**src/rtl/calendar_rtc_if.sv**
```systemverilog
// calendar_rtc_if: groups the run/set handshake and calendar outputs of calendar_rtc.
//   master : drives run, set_valid, set_* (and alarm_hour/alarm_minute); observes the rest
//   slave  : the RTC itself
// The alarm signals exist only when CALENDAR_RTC_ALARM_EN is defined.
interface calendar_rtc_if;
  logic        run;
  logic        set_valid;
  logic [15:0] set_year;
  logic [3:0]  set_month;
  logic [4:0]  set_day;
  logic [4:0]  set_hour;
  logic [5:0]  set_minute;
  logic [5:0]  set_second;
  logic [2:0]  set_week;
  logic        set_ack;
  logic        set_err;
  logic [15:0] year;
  logic [3:0]  month;
  logic [4:0]  day;
  logic [4:0]  hour;
  logic [5:0]  minute;
  logic [5:0]  second;
  logic [2:0]  week;
  logic        sec_pulse;
  logic        min_pulse;
  logic        day_pulse;
`ifdef CALENDAR_RTC_ALARM_EN
  logic        alarm;
  logic [4:0]  alarm_hour;
  logic [5:0]  alarm_minute;
`endif

  modport master (
    output run, set_valid, set_year, set_month, set_day, set_hour, set_minute, set_second, set_week,
`ifdef CALENDAR_RTC_ALARM_EN
    output alarm_hour, alarm_minute,
    input  alarm,
`endif
    input  set_ack, set_err, year, month, day, hour, minute, second, week,
    input  sec_pulse, min_pulse, day_pulse
  );

  modport slave (
    input  run, set_valid, set_year, set_month, set_day, set_hour, set_minute, set_second, set_week,
`ifdef CALENDAR_RTC_ALARM_EN
    input  alarm_hour, alarm_minute,
    output alarm,
`endif
    output set_ack, set_err, year, month, day, hour, minute, second, week,
    output sec_pulse, min_pulse, day_pulse
  );
endinterface

```
**src/rtl/calendar_rtc.sv**
```systemverilog
// calendar_rtc: prescaled Gregorian calendar/time counter with validated set handshake.
// Ports:
//   secclk : clock, all state changes on its rising edge
//   rst    : asynchronous active-high reset
//   bus    : calendar_rtc_if.slave -- run, set_valid/set_* in; set_ack/set_err,
//            year..week, sec/min/day carry pulses out (all registered)
// Optional feature: define CALENDAR_RTC_ALARM_EN to add alarm_hour/alarm_minute
// inputs and a one-cycle alarm pulse when a tick lands on alarm_hour:alarm_minute:00.
module calendar_rtc #(
  parameter int TICK_DIV    = 1,
  parameter int RESET_YEAR  = 2023,
  parameter int RESET_MONTH = 5,
  parameter int RESET_DAY   = 9,
  parameter int RESET_WEEK  = 2
) (
  input logic           secclk,
  input logic           rst,
  calendar_rtc_if.slave bus
);
  localparam int            PW   = (TICK_DIV > 1) ? $clog2(TICK_DIV) : 1;
  localparam logic [PW-1:0] PMAX = PW'(TICK_DIV - 1);

  function automatic logic is_leap(input logic [15:0] y);
    return ((y[1:0] == 2'b00) && ((y % 16'd100) != 16'd0)) || ((y % 16'd400) == 16'd0);
  endfunction

  function automatic logic [4:0] dim(input logic [15:0] y, input logic [3:0] m);
    case (m)
      4'd4, 4'd6, 4'd9, 4'd11: dim = 5'd30;
      4'd2:                    dim = is_leap(y) ? 5'd29 : 5'd28;
      default:                 dim = 5'd31;
    endcase
  endfunction

  logic [PW-1:0] presc;
  logic [15:0]   year_q, n_year;
  logic [3:0]    month_q, n_month;
  logic [4:0]    day_q, n_day, hour_q, n_hour;
  logic [5:0]    min_q, n_min, sec_q, n_sec;
  logic [2:0]    week_q, n_week;
  logic          ack_q, err_q, sec_p, min_p, day_p;
  logic          tick, set_ok, min_wrap, day_wrap;

  assign tick     = bus.run && (presc == PMAX);
  assign min_wrap = (sec_q == 6'd59);
  assign day_wrap = min_wrap && (min_q == 6'd59) && (hour_q == 5'd23);

  // Day-of-month bound depends on the requested year/month, not the current date.
  assign set_ok = (bus.set_year   != 16'd0) && (bus.set_year  <= 16'd9999) &&
                  (bus.set_month  != 4'd0)  && (bus.set_month <= 4'd12)    &&
                  (bus.set_day    != 5'd0)  && (bus.set_day <= dim(bus.set_year, bus.set_month)) &&
                  (bus.set_hour   <= 5'd23) && (bus.set_minute <= 6'd59)   &&
                  (bus.set_second <= 6'd59) && (bus.set_week != 3'd0)      &&
                  (bus.set_week   <= 3'd7);

  // Full ripple of one second, evaluated every cycle; only committed on a tick.
  always_comb begin
    n_sec   = sec_q + 6'd1;
    n_min   = min_q;
    n_hour  = hour_q;
    n_day   = day_q;
    n_month = month_q;
    n_year  = year_q;
    n_week  = week_q;
    if (sec_q == 6'd59) begin
      n_sec = 6'd0;
      n_min = min_q + 6'd1;
      if (min_q == 6'd59) begin
        n_min  = 6'd0;
        n_hour = hour_q + 5'd1;
        if (hour_q == 5'd23) begin
          n_hour = 5'd0;
          n_week = (week_q == 3'd7) ? 3'd1 : week_q + 3'd1;
          n_day  = day_q + 5'd1;
          if (day_q == dim(year_q, month_q)) begin
            n_day   = 5'd1;
            n_month = month_q + 4'd1;
            if (month_q == 4'd12) begin
              n_month = 4'd1;
              n_year  = (year_q == 16'd9999) ? 16'd1 : year_q + 16'd1;
            end
          end
        end
      end
    end
  end

`ifdef CALENDAR_RTC_ALARM_EN
  logic alarm_q, alarm_hit;
  // n_* are always in range, so out-of-range alarm inputs can never match.
  assign alarm_hit = (n_hour == bus.alarm_hour) && (n_min == bus.alarm_minute) && (n_sec == 6'd0);
  assign bus.alarm = alarm_q;
`endif

  always_ff @(posedge secclk or posedge rst) begin
    if (rst) begin
      presc   <= '0;
      year_q  <= 16'(RESET_YEAR);
      month_q <= 4'(RESET_MONTH);
      day_q   <= 5'(RESET_DAY);
      week_q  <= 3'(RESET_WEEK);
      hour_q  <= '0;
      min_q   <= '0;
      sec_q   <= '0;
      ack_q   <= 1'b0;
      err_q   <= 1'b0;
      sec_p   <= 1'b0;
      min_p   <= 1'b0;
      day_p   <= 1'b0;
`ifdef CALENDAR_RTC_ALARM_EN
      alarm_q <= 1'b0;
`endif
    end else begin
      ack_q <= 1'b0;
      err_q <= 1'b0;
      sec_p <= 1'b0;
      min_p <= 1'b0;
      day_p <= 1'b0;
`ifdef CALENDAR_RTC_ALARM_EN
      alarm_q <= 1'b0;
`endif
      // A set attempt (accepted or rejected) owns the edge: no tick is applied.
      if (bus.set_valid) begin
        if (set_ok) begin
          presc   <= '0;
          year_q  <= bus.set_year;
          month_q <= bus.set_month;
          day_q   <= bus.set_day;
          hour_q  <= bus.set_hour;
          min_q   <= bus.set_minute;
          sec_q   <= bus.set_second;
          week_q  <= bus.set_week;
          ack_q   <= 1'b1;
        end else begin
          err_q <= 1'b1;
        end
      end else if (tick) begin
        presc   <= '0;
        year_q  <= n_year;
        month_q <= n_month;
        day_q   <= n_day;
        hour_q  <= n_hour;
        min_q   <= n_min;
        sec_q   <= n_sec;
        week_q  <= n_week;
        sec_p   <= 1'b1;
        min_p   <= min_wrap;
        day_p   <= day_wrap;
`ifdef CALENDAR_RTC_ALARM_EN
        alarm_q <= alarm_hit;
`endif
      end else if (bus.run) begin
        presc <= presc + PW'(1);
      end
    end
  end

  assign bus.set_ack   = ack_q;
  assign bus.set_err   = err_q;
  assign bus.year      = year_q;
  assign bus.month     = month_q;
  assign bus.day       = day_q;
  assign bus.hour      = hour_q;
  assign bus.minute    = min_q;
  assign bus.second    = sec_q;
  assign bus.week      = week_q;
  assign bus.sec_pulse = sec_p;
  assign bus.min_pulse = min_p;
  assign bus.day_pulse = day_p;
endmodule

```
**src/flat_wrapper.sv**
```systemverilog
// flat-port wrapper written by rule: the top's interface ports become plain ports
module calendar_rtc_flat 
#(
  parameter int TICK_DIV    = 1,
  parameter int RESET_YEAR  = 2023,
  parameter int RESET_MONTH = 5,
  parameter int RESET_DAY   = 9,
  parameter int RESET_WEEK  = 2
)
  (secclk, rst, bus_run, bus_set_valid, bus_set_year, bus_set_month, bus_set_day, bus_set_hour, bus_set_minute, bus_set_second, bus_set_week, bus_set_ack, bus_set_err, bus_year, bus_month, bus_day, bus_hour, bus_minute, bus_second, bus_week, bus_sec_pulse, bus_min_pulse, bus_day_pulse);
  calendar_rtc_if bus_i ();
  input logic secclk;
  input logic rst;
  input wire logic [$bits(bus_i.run)-1:0] bus_run;
  input wire logic [$bits(bus_i.set_valid)-1:0] bus_set_valid;
  input wire logic [$bits(bus_i.set_year)-1:0] bus_set_year;
  input wire logic [$bits(bus_i.set_month)-1:0] bus_set_month;
  input wire logic [$bits(bus_i.set_day)-1:0] bus_set_day;
  input wire logic [$bits(bus_i.set_hour)-1:0] bus_set_hour;
  input wire logic [$bits(bus_i.set_minute)-1:0] bus_set_minute;
  input wire logic [$bits(bus_i.set_second)-1:0] bus_set_second;
  input wire logic [$bits(bus_i.set_week)-1:0] bus_set_week;
  output wire logic [$bits(bus_i.set_ack)-1:0] bus_set_ack;
  output wire logic [$bits(bus_i.set_err)-1:0] bus_set_err;
  output wire logic [$bits(bus_i.year)-1:0] bus_year;
  output wire logic [$bits(bus_i.month)-1:0] bus_month;
  output wire logic [$bits(bus_i.day)-1:0] bus_day;
  output wire logic [$bits(bus_i.hour)-1:0] bus_hour;
  output wire logic [$bits(bus_i.minute)-1:0] bus_minute;
  output wire logic [$bits(bus_i.second)-1:0] bus_second;
  output wire logic [$bits(bus_i.week)-1:0] bus_week;
  output wire logic [$bits(bus_i.sec_pulse)-1:0] bus_sec_pulse;
  output wire logic [$bits(bus_i.min_pulse)-1:0] bus_min_pulse;
  output wire logic [$bits(bus_i.day_pulse)-1:0] bus_day_pulse;
  assign bus_i.run = bus_run;
  assign bus_i.set_valid = bus_set_valid;
  assign bus_i.set_year = bus_set_year;
  assign bus_i.set_month = bus_set_month;
  assign bus_i.set_day = bus_set_day;
  assign bus_i.set_hour = bus_set_hour;
  assign bus_i.set_minute = bus_set_minute;
  assign bus_i.set_second = bus_set_second;
  assign bus_i.set_week = bus_set_week;
  assign bus_set_ack = bus_i.set_ack;
  assign bus_set_err = bus_i.set_err;
  assign bus_year = bus_i.year;
  assign bus_month = bus_i.month;
  assign bus_day = bus_i.day;
  assign bus_hour = bus_i.hour;
  assign bus_minute = bus_i.minute;
  assign bus_second = bus_i.second;
  assign bus_week = bus_i.week;
  assign bus_sec_pulse = bus_i.sec_pulse;
  assign bus_min_pulse = bus_i.min_pulse;
  assign bus_day_pulse = bus_i.day_pulse;
  calendar_rtc #(.TICK_DIV(TICK_DIV), .RESET_YEAR(RESET_YEAR), .RESET_MONTH(RESET_MONTH), .RESET_DAY(RESET_DAY), .RESET_WEEK(RESET_WEEK)) u_core (.secclk(secclk), .rst(rst), .bus(bus_i));
endmodule
```
**config.mk**
```make
export PLATFORM = ihp-sg13g2
export DESIGN_NAME = calendar_rtc_flat
export DESIGN_NICKNAME = d
export VERILOG_FILES = /design/src/rtl/calendar_rtc_if.sv /design/src/rtl/calendar_rtc.sv /design/src/flat_wrapper.sv
export SDC_FILE = /design/constraint.sdc
export NUM_CORES = 1
export LEC_CHECK = 0
export BUFFER_PORTS_ARGS = -buffer_cell sg13g2_buf_2
export CAP_MARGIN = 20
export CORE_MARGIN = 20
export CORE_UTILIZATION = 60
export CTS_BUF_LIST = sg13g2_buf_4
export DETAILED_ROUTE_END_ITERATION = 10
export GPL_TIMING_DRIVEN = 0
export PLACE_DENSITY = 0.84
export SLEW_MARGIN = 20
export SYNTH_ARGS = -nofsm -noshare
export SYNTH_HDL_FRONTEND = slang
export SYNTH_SLANG_ARGS = --single-unit
export TNS_END_PERCENT = 30
```
**constraint.sdc**
```tcl
create_clock -name secclk -period 4.6 [get_ports secclk]
set_input_delay 0 -clock secclk [delete_from_list [all_inputs] [get_ports secclk]]
set_output_delay 0 -clock secclk [all_outputs]
set_load 0.01 [all_outputs]
```
==> results.cfg, run 1 <==
[floorplan]
start_util_pct = 62.57
rows = 38
die_area_mm2 = 0.03592
die_w_um = 189.5
core_area_mm2 = 0.02144
ios = 99
dieHeight_um = 189.5
n_tap_cell = 0

[sta]
hold_ws_ps = 14.23
drv_fanout = 0
fin_crit_ps = 4437
fin_setup_tns_ps = 0
finalHoldViolCount = 0
max_freq_ghz = 0.2254
setup_viol = 0
drv_slew = 0
period_share_pct = 96.46
worst_slew_pin_slew_ps = 405.1
max-slew-margin-rel_pct = 83.84
skew_ps = 7.150

[global_routing]
antenna_found_initial = 0
grtUsageTotal_pct = 12.89
grt_pass1_wl_um = 56020
grt_pass1_vias = 8717
gr-total-overflow = 0
grt_start_max_net_pins = 9

[worst_hold_path]
min_from = bus_set_second[2]
hold-path-cell-count = 3
hold_end = u_core.bus.second[2]
min_path_type = primary input to flip-flop

[critical_path]
critical_path.max_stage_delay_ps = 250
worstReg2RegStart = u_core.bus.year[14]
critPathCaptureType = flip-flop
critPathSlowestCell = a221oi_1
crit_family = compound AO/OA/AOI/OAI gates
cp_num_buf_inv = 13
crit_required_ps = 4720
worstReg2RegEnd = u_core.bus.year[14]
critPathKind = flip-flop to flip-flop
cp_data_arrival_time_ps = 4560
worst-path-max-fanout = 8
cp_common_cell = buf_2
crit_path_start_kind = flip-flop
reg2reg_depth = 34
regToRegSetupSlack_ps = 160

[finish]
final_cell_mix = 148 x buf_1, 140 x buf_2, 108 x nand2_1
nets = 1456
layout_commonest_cell = buf_1
area_growth_syn_to_layout_pct = 20.54
fin_area_mm2 = 0.01617
drive_gt1_share_pct = 19.29
n_antenna_cell = 0
fin_util_pct = 75.42
num-fill-cells = 1033

[routing]
drt_iter0_drc = 845
wl_metal3_um = 15750
firstDrtPassIters = 5
via_per_inst = 6.995
drtAntennaViolNets = 0
routed_wl_um = 37530
num_vias = 9863
avgRoutedWirePerCell_um = 26.62
drc = 0
wl_metal4_um = 3578
wl_metal2_um = 18150
top_layer_used = Metal5

[place]
place_hpwl_um = 28410
io_buffers = 89
placed_area_mm2 = 0.01471
gp_congestion = 0.5705

[cts]
cts_tree = done
h-tree-depth = 3
insertion_delay_ps = 240
clock-root-buffer = buf_4
clk_pin_slew_ps = 50
numCtsBuffers = 9
clock_path_buffers = 2
cts_sinks = 51

[synth]
postSynthAreaPerCell_um2 = 11.63
synth-seq-area-share_pct = 18.63
yosysWarnings = 1
synth_cells = 1154
synth.area.top_cells = dfrbpq_1 19%, o21ai_1 6.6%, a221oi_1 6.3%
synth_flop_cell = dfrbpq_1
syn_nets = 1203
synth_top_area_share_pct = 18.63
synth_top_area_cell = dfrbpq_1
ys_types = 37
syn_area_mm2 = 0.01342
ys_seq_elements = 51

[pwr]
swShare_pct = 45.67
clockPowerShare_pct = 4.6
seq_power_share_pct = 19.2
combPwrFrac_pct = 76.2
ir_drop_mv = 5.443
finalPower_mw = 3.949
p_per_area_mw_per_mm2 = 244.2
internal_power_mw = 2.145
p_leak_nw = 428.3
p_switching_mw = 1.804

[flow_run]
maxCapViolCount = 0

[run_status]
status = completed
## registers in the layout, summed over array words and instances, names as in the netlist, 3 cells and up
signal and flops:
u_core.bus.day 5, u_core.bus.hour 5, u_core.bus.minute 6, u_core.bus.month 4, u_core.bus.second 6, u_core.bus.week 3, u_core.bus.year 16
## synthesized netlist by cell type (44+ instances only)
cell      count
a21o_1       50
a21oi_1      84
a221oi_1     58
a22oi_1      44
and2_1       48
buf_1        53
dfrbpq_1     51
inv_1        64
nand2_1     109
nand3_1      51
nor2_1       94
nor3_1       59
o21ai_1      97
## worst max path at each step
stage | from | end | slack, ps | cells after the start
final | u_core.bus.year[14] | u_core.bus.year[14] | 160 | 34
after floorplan | u_core.bus.year[15] | u_core.bus.year[7] | 690 | 29
after global placement | u_core.bus.year[13] | u_core.bus.year[7] | 130 | 28
after global routing | u_core.bus.year[12] | u_core.bus.year[13] | -170 | 33
after detailed placement | u_core.bus.year[14] | u_core.bus.year[7] | -570 | 34
after CTS | u_core.bus.year[11] | u_core.bus.year[14] | 10 | 34
## cells by family (layout without fill, tap and decap cells)
kind of cell	after synthesis	in the layout	synth area share [%]
simple gates	543	543	37.51
flops	51	51	18.63
buf+inv	184	440	11.74
compound gates	339	339	27.46
xor+xnor	13	13	1.407
mux	24	24	3.260
## metal layers
metal / up-vias / track usage, %
Metal1: 4701 / -
Metal2: 4518 / 33.15
Metal3: 632 / 19.50
Metal4: 12 / 0.5329
Metal5: - / 0.02906
## power groups by stage
stage	registers (mW)	logic, mW	clock network (mW)
detailed placement	0.761	2.50	0
finish	0.758	3.01	0.183
floorplan	0.759	1.93	0
global placement	0.760	2.40	0
CTS	0.753	2.60	0.182
global route	0.766	3.25	0.200
## worst reg2reg max path, delay by kind of cell (launching register included)
kind | cells | stage delay, ps
flops | 1 | 210
compound gates | 11 | 1530
buf+inv | 13 | 1340
simple gates | 8 | 970
mux | 2 | 290
## through the flow
stage,setup WS [ps],std cells
after floorplan,692.7,1154
after global placement,125.3,1243
after detailed placement,-569.2,1310
after CTS,12.11,1353
after global routing,-166.7,1410
final,162.7,1410
## timing repair
action                                 4_1_cts  5_1_grt
setup buffers                               15       59
hold buffers                                15        2
pin swaps                                   13       60
endpoints found under the hold margin       15        2
setup endpoints to repair                   38       40
gates resized for setup                     31       79
## layout make-up
type	count	area (µm²)	area share (%)
sequential	51	2508	15.51
timing repair buffer	247	2415	14.93
buffer	111	1167	7.214
multi-input combinational	919	9535	58.96
clock buffer	9	130.6	0.8078
inverter	68	390.1	2.412
clock inverter	5	27.22	0.1683
Note: power is estimated with default switching activity, not from simulation.
==> run 2, diff against run 1 <==
--- a/config.mk
+++ b/config.mk
@@ -13,6 +13,7 @@
 export DETAILED_ROUTE_END_ITERATION = 10
 export GPL_TIMING_DRIVEN = 0
 export PLACE_DENSITY = 0.84
+export RECOVER_POWER = 25
 export SLEW_MARGIN = 20
 export SYNTH_ARGS = -nofsm -noshare
 export SYNTH_HDL_FRONTEND = slang
==> run 2 against run 1 <==
Against the previous run: core utilization fell by 0.076 points; worst setup slack got worse by 25 ps; final cell count did not move; critical path depth fell by 1; power barely moved; largest cell class unchanged; via count barely moved; routed wire length did not move; non-clock buffer count did not move; register-to-register slack got worse by 20 ps; maximum frequency fell by 0.56%.
==> results.cfg, run 2 (synthesis results as in run 1) <==
[run_status]
status = completed

[finish]
final_cell_mix = 157 x buf_1, 131 x buf_2, 108 x nand2_1
layout_commonest_cell = buf_1
fin_util_pct = 75.34
ff_latch_area_mm2 = 0.002508
instances_no_fill = 1410
nets = 1456
largest_reg_flops = 16
fin_area_mm2 = 0.01616
area_growth_syn_to_layout_pct = 20.42
drive_gt1_share_pct = 18.65
n_antenna_cell = 0
num-fill-cells = 1039
multi_input_area_mm2 = 0.009535

[sta]
timing.final.ws_setup_ps = 137.9
skew_ps = 6.183
finalHoldViolCount = 0
max_freq_ghz = 0.2241
setup_viol = 0
fin_crit_ps = 4462
max-slew-margin-rel_pct = 83.43
period_share_pct = 97.00
drv_fanout = 0
worst_slew_pin_slew_ps = 415.4
drv_slew = 0

[global_routing]
grt_start_max_net_pins = 9
grt_pass1_vias = 8717
grtUsageTotal_pct = 12.89
antenna_found_initial = 0
grt_pass1_wl_um = 56020
gr-total-overflow = 0

[place]
dp.cells = 1310
gp_congestion = 0.5705
pre_cts_ws_ps = -569.2
place_hpwl_um = 28410
io_buffers = 89
placed_area_mm2 = 0.01471

[pwr]
ir_drop_mv = 5.841
combPwrFrac_pct = 76.2
swShare_pct = 45.71
p_per_area_mw_per_mm2 = 244.4
finalPower_mw = 3.949
p_leak_nw = 427.6
internal_power_mw = 2.143
clockPowerShare_pct = 4.6
p_switching_mw = 1.805
seq_power_share_pct = 19.2

[cts]
insertion_delay_ps = 240
cts_tree = done
clk_pin_slew_ps = 50
clock_path_buffers = 2
clock-root-buffer = buf_4
numCtsBuffers = 9
cts_sinks = 51
h-tree-depth = 3

[routing]
via_per_inst = 6.993
wl_metal3_um = 15720
num_vias = 9860
drtAntennaViolNets = 0
avgRoutedWirePerCell_um = 26.62
wl_metal2_um = 18070
drc = 0
routed_wl_um = 37530
drt_iter0_drc = 848
firstDrtPassIters = 5
wl_metal4_um = 3704

[flow_run]
maxCapViolCount = 0

[critical_path]
critical_path.max_stage_delay_ps = 250
worst-path-max-fanout = 8
critPathCaptureType = flip-flop
crit_path_start_kind = flip-flop
crit_family = compound AO/OA/AOI/OAI gates
cp_data_arrival_time_ps = 4590
critPathSlowestCell = a221oi_1
cp_common_cell = buf_2
crit_required_ps = 4730
cp_num_buf_inv = 12
critPathKind = flip-flop to flip-flop

[floorplan]
ios = 99
die_area_mm2 = 0.03592
dieHeight_um = 189.5
rows = 38
die_w_um = 189.5
start_util_pct = 62.57
n_tap_cell = 0
core_area_mm2 = 0.02144

[worst_hold_path]
min_path_type = primary input to flip-flop
[run 2: metrics by stage]
step	setup TNS, ps	hold slack, ps
after floorplan	0	81.71
after global placement	0	155.8
after detailed placement	-17290	158.1
after CTS	0	3.354
after global routing	-2329	3.624
final	0	12.49
[run 2: worst min-delay path, stage by stage]
cell and delay, ps:
buf_2 60, a22oi_1 90, o21ai_1 70
[run 2: final timing paths]
| check | start | to | slack [ps] | cells past startpoint |
|---|---|---|---|---|
| max in group asynchronous | rst | u_core.bus.week[0] | 3870 | 5 |
| min in group asynchronous | rst | u_core.bus.day[0] | 340 | 4 |
| hold / removal | bus_set_second[2] | u_core.bus.second[2] | 10 | 3 |
| hold reg to reg | u_core.presc | u_core.presc | 280 | 2 |
| setup reg to reg | u_core.bus.year[10] | u_core.bus.year[14] | 140 | 33 |
| setup / recovery | u_core.bus.year[10] | u_core.bus.year[14] | 140 | 33 |
[run 2: layout make-up]
cell class | count | share of cell area, %
timing repair buffer | 247 | 14.85
clock buffer | 9 | 0.8086
inverter | 68 | 2.415
sequential | 51 | 15.52
clock inverter | 5 | 0.1685
multi-input combinational | 919 | 59.02
buffer | 111 | 7.221
[run 2: routing by layer]
metal	vias to the layer above	GRT usage [%]	share of wire, %
Metal5	-	0.02906	0.11
Metal4	10	0.5329	9.9
Metal3	668	19.50	42
Metal2	4486	33.15	48
Metal1	4696	-	-
[run 2: power groups by stage]
| stage | Clock (mW) | Sequential (mW) | Combinational [mW] |
|---|---|---|---|
| after floorplan | 0 | 0.759 | 1.93 |
| after global placement | 0 | 0.760 | 2.40 |
| after detailed placement | 0 | 0.761 | 2.50 |
| after CTS | 0.182 | 0.753 | 2.60 |
| after global routing | 0.200 | 0.766 | 3.25 |
| final | 0.182 | 0.758 | 3.01 |
[run 2: what timing repair did]
| action | CTS | global route |
|---|---|---|
| gates cloned | 0 | 0 |
| hold buffers | 15 | 2 |
| endpoints found under the setup margin | 38 | 40 |
| pin swaps | 13 | 60 |
| hold endpoints to repair | 15 | 2 |
| gates resized for setup | 31 | 79 |
| setup buffers | 15 | 59 |
==> run 3, diff against run 2 <==
--- a/config.mk
+++ b/config.mk
@@ -13,7 +13,7 @@
 export DETAILED_ROUTE_END_ITERATION = 10
 export GPL_TIMING_DRIVEN = 0
 export PLACE_DENSITY = 0.84
-export RECOVER_POWER = 25
+export RECOVER_POWER = 100
 export SLEW_MARGIN = 20
 export SYNTH_ARGS = -nofsm -noshare
 export SYNTH_HDL_FRONTEND = slang
==> run 3 against run 2 <==
Against the previous run: routed wire length is 0.21% higher; worst setup slack better by 23 ps; design area decreased by 0.34%; maximum frequency up 0.52%; final cell count unchanged; largest power group unchanged.
==> results.cfg, run 3 (synthesis results as in run 1) <==
[critical_path]
worstReg2RegStart = u_core.bus.year[12]
critPathCaptureType = flip-flop
reg2reg_depth = 32
regToRegSetupSlack_ps = 160
critPathSlowestCell = or3_2
cp_common_cell = buf_2
crit_required_ps = 4730
critical_path.max_stage_delay_ps = 250
cp_data_arrival_time_ps = 4570
critPathKind = flip-flop to flip-flop
worstReg2RegEnd = u_core.bus.year[14]
worst-path-max-fanout = 8
crit_path_start_kind = flip-flop

[cts]
clock_path_buffers = 2
clock-root-buffer = buf_4
h-tree-depth = 3
insertion_delay_ps = 250
clk_pin_slew_ps = 50
cts_tree = done
cts_sinks = 51
numCtsBuffers = 9

[routing]
num_vias = 9898
via_per_inst = 7.020
avgRoutedWirePerCell_um = 26.67
drtAntennaViolNets = 0
drt_iter0_drc = 836
firstDrtPassIters = 5
routed_wl_um = 37610
drc = 0

[global_routing]
grt_pass1_vias = 8717
gr-total-overflow = 0
grt_start_max_net_pins = 9
grtUsageTotal_pct = 12.89
grt_pass1_wl_um = 56020
antenna_found_initial = 0

[pwr]
ir_drop_mv = 5.799
finalPower_mw = 3.939
p_leak_nw = 426.2
p_per_area_mw_per_mm2 = 244.6

[floorplan]
ios = 99
dieHeight_um = 189.5
start_util_pct = 62.57
n_tap_cell = 0
rows = 38
die_w_um = 189.5
die_area_mm2 = 0.03592
core_area_mm2 = 0.02144

[sta]
skew_ps = 8.065
drv_slew = 0
period_share_pct = 96.50
finalHoldViolCount = 0
drv_fanout = 0
fin_setup_tns_ps = 0
setup_viol = 0
max-slew-margin-rel_pct = 83.90
fin_crit_ps = 4439
timing.final.ws_setup_ps = 160.9
worst_slew_pin_slew_ps = 403.7
max_freq_ghz = 0.2253
hold_ws_ps = 8.460

[place]
gp_congestion = 0.5705
place_hpwl_um = 28410
placed_area_mm2 = 0.01471
dp.cells = 1310
io_buffers = 89
pre_cts_ws_ps = -569.2

[finish]
largest_reg_flops = 16
area_growth_syn_to_layout_pct = 20.02
instances_no_fill = 1410
fin_area_mm2 = 0.01610
n_antenna_cell = 0
fin_util_pct = 75.09
nets = 1456
drive_gt1_share_pct = 16.52
layout_commonest_cell = buf_1
final_cell_mix = 187 x buf_1, 108 x nand2_1, 101 x buf_2

[worst_hold_path]
min_from = bus_set_second[2]
hold-path-cell-count = 3
min_path_type = primary input to flip-flop
hold_end = u_core.bus.second[2]

[flow_run]
maxCapViolCount = 0

[run_status]
status = completed
==> run 3: cell count changes in the layout (fill, tap and decap cells not counted) <==
cell / previous run / this run
buf_2: 131 / 101
buf_1: 157 / 187
==> run 3: area by class of cell <==
class	instances	area (µm²)
plain buffers	111	1167
clock buffers	9	130.6
clock inverters	5	27.22
fillers	1061	5342
inverters	68	390.1
multi-input cells	919	9535
flip-flops and latches	51	2508
repair buffers	247	2344
==> run 3: critical path, delay by kind of cell (launching register included) <==
family / cells / cell delay [ps]
compound gates: 7 / 1090
mux: 2 / 290
buf+inv: 11 / 1160
flops: 1 / 220
simple gates: 12 / 1590
==> run 3: what timing repair did <==
action,in CTS,in global routing
hold buffers,15,2
cloned,0,0
setup endpoints to repair,38,40
hold endpoints to repair,15,2
gates resized for setup,31,79
pin swaps,13,60
setup buffers,15,59
==> run 3: worst max-delay path by stage <==
| stage | startpoint | endpoint | slack [ps] | depth (start not counted) |
|---|---|---|---|---|
| after global routing | u_core.bus.year[12] | u_core.bus.year[13] | -170 | 33 |
| final | u_core.bus.year[12] | u_core.bus.year[14] | 160 | 32 |
| after CTS | u_core.bus.year[11] | u_core.bus.year[14] | 10 | 34 |
| after global placement | u_core.bus.year[13] | u_core.bus.year[7] | 130 | 28 |
| after detailed placement | u_core.bus.year[14] | u_core.bus.year[7] | -570 | 34 |
| after floorplan | u_core.bus.year[15] | u_core.bus.year[7] | 690 | 29 |
==> run 3: routing by layer <==
metal,part of all wire (%),routed length [µm],vias to the layer above,GRT usage (%)
Metal3,42,15760,641,19.50
Metal5,0.35,133,-,0.02906
Metal2,48,18200,4535,33.15
Metal1,-,-,4692,-
Metal4,9.4,3520,30,0.5329
==> run 3: where the power goes <==
group	internal, mW	switching [mW]	total (mW)
Clock	0.0756	0.109	0.184
Combinational	1.35	1.64	3.00
Sequential	0.702	0.0565	0.758
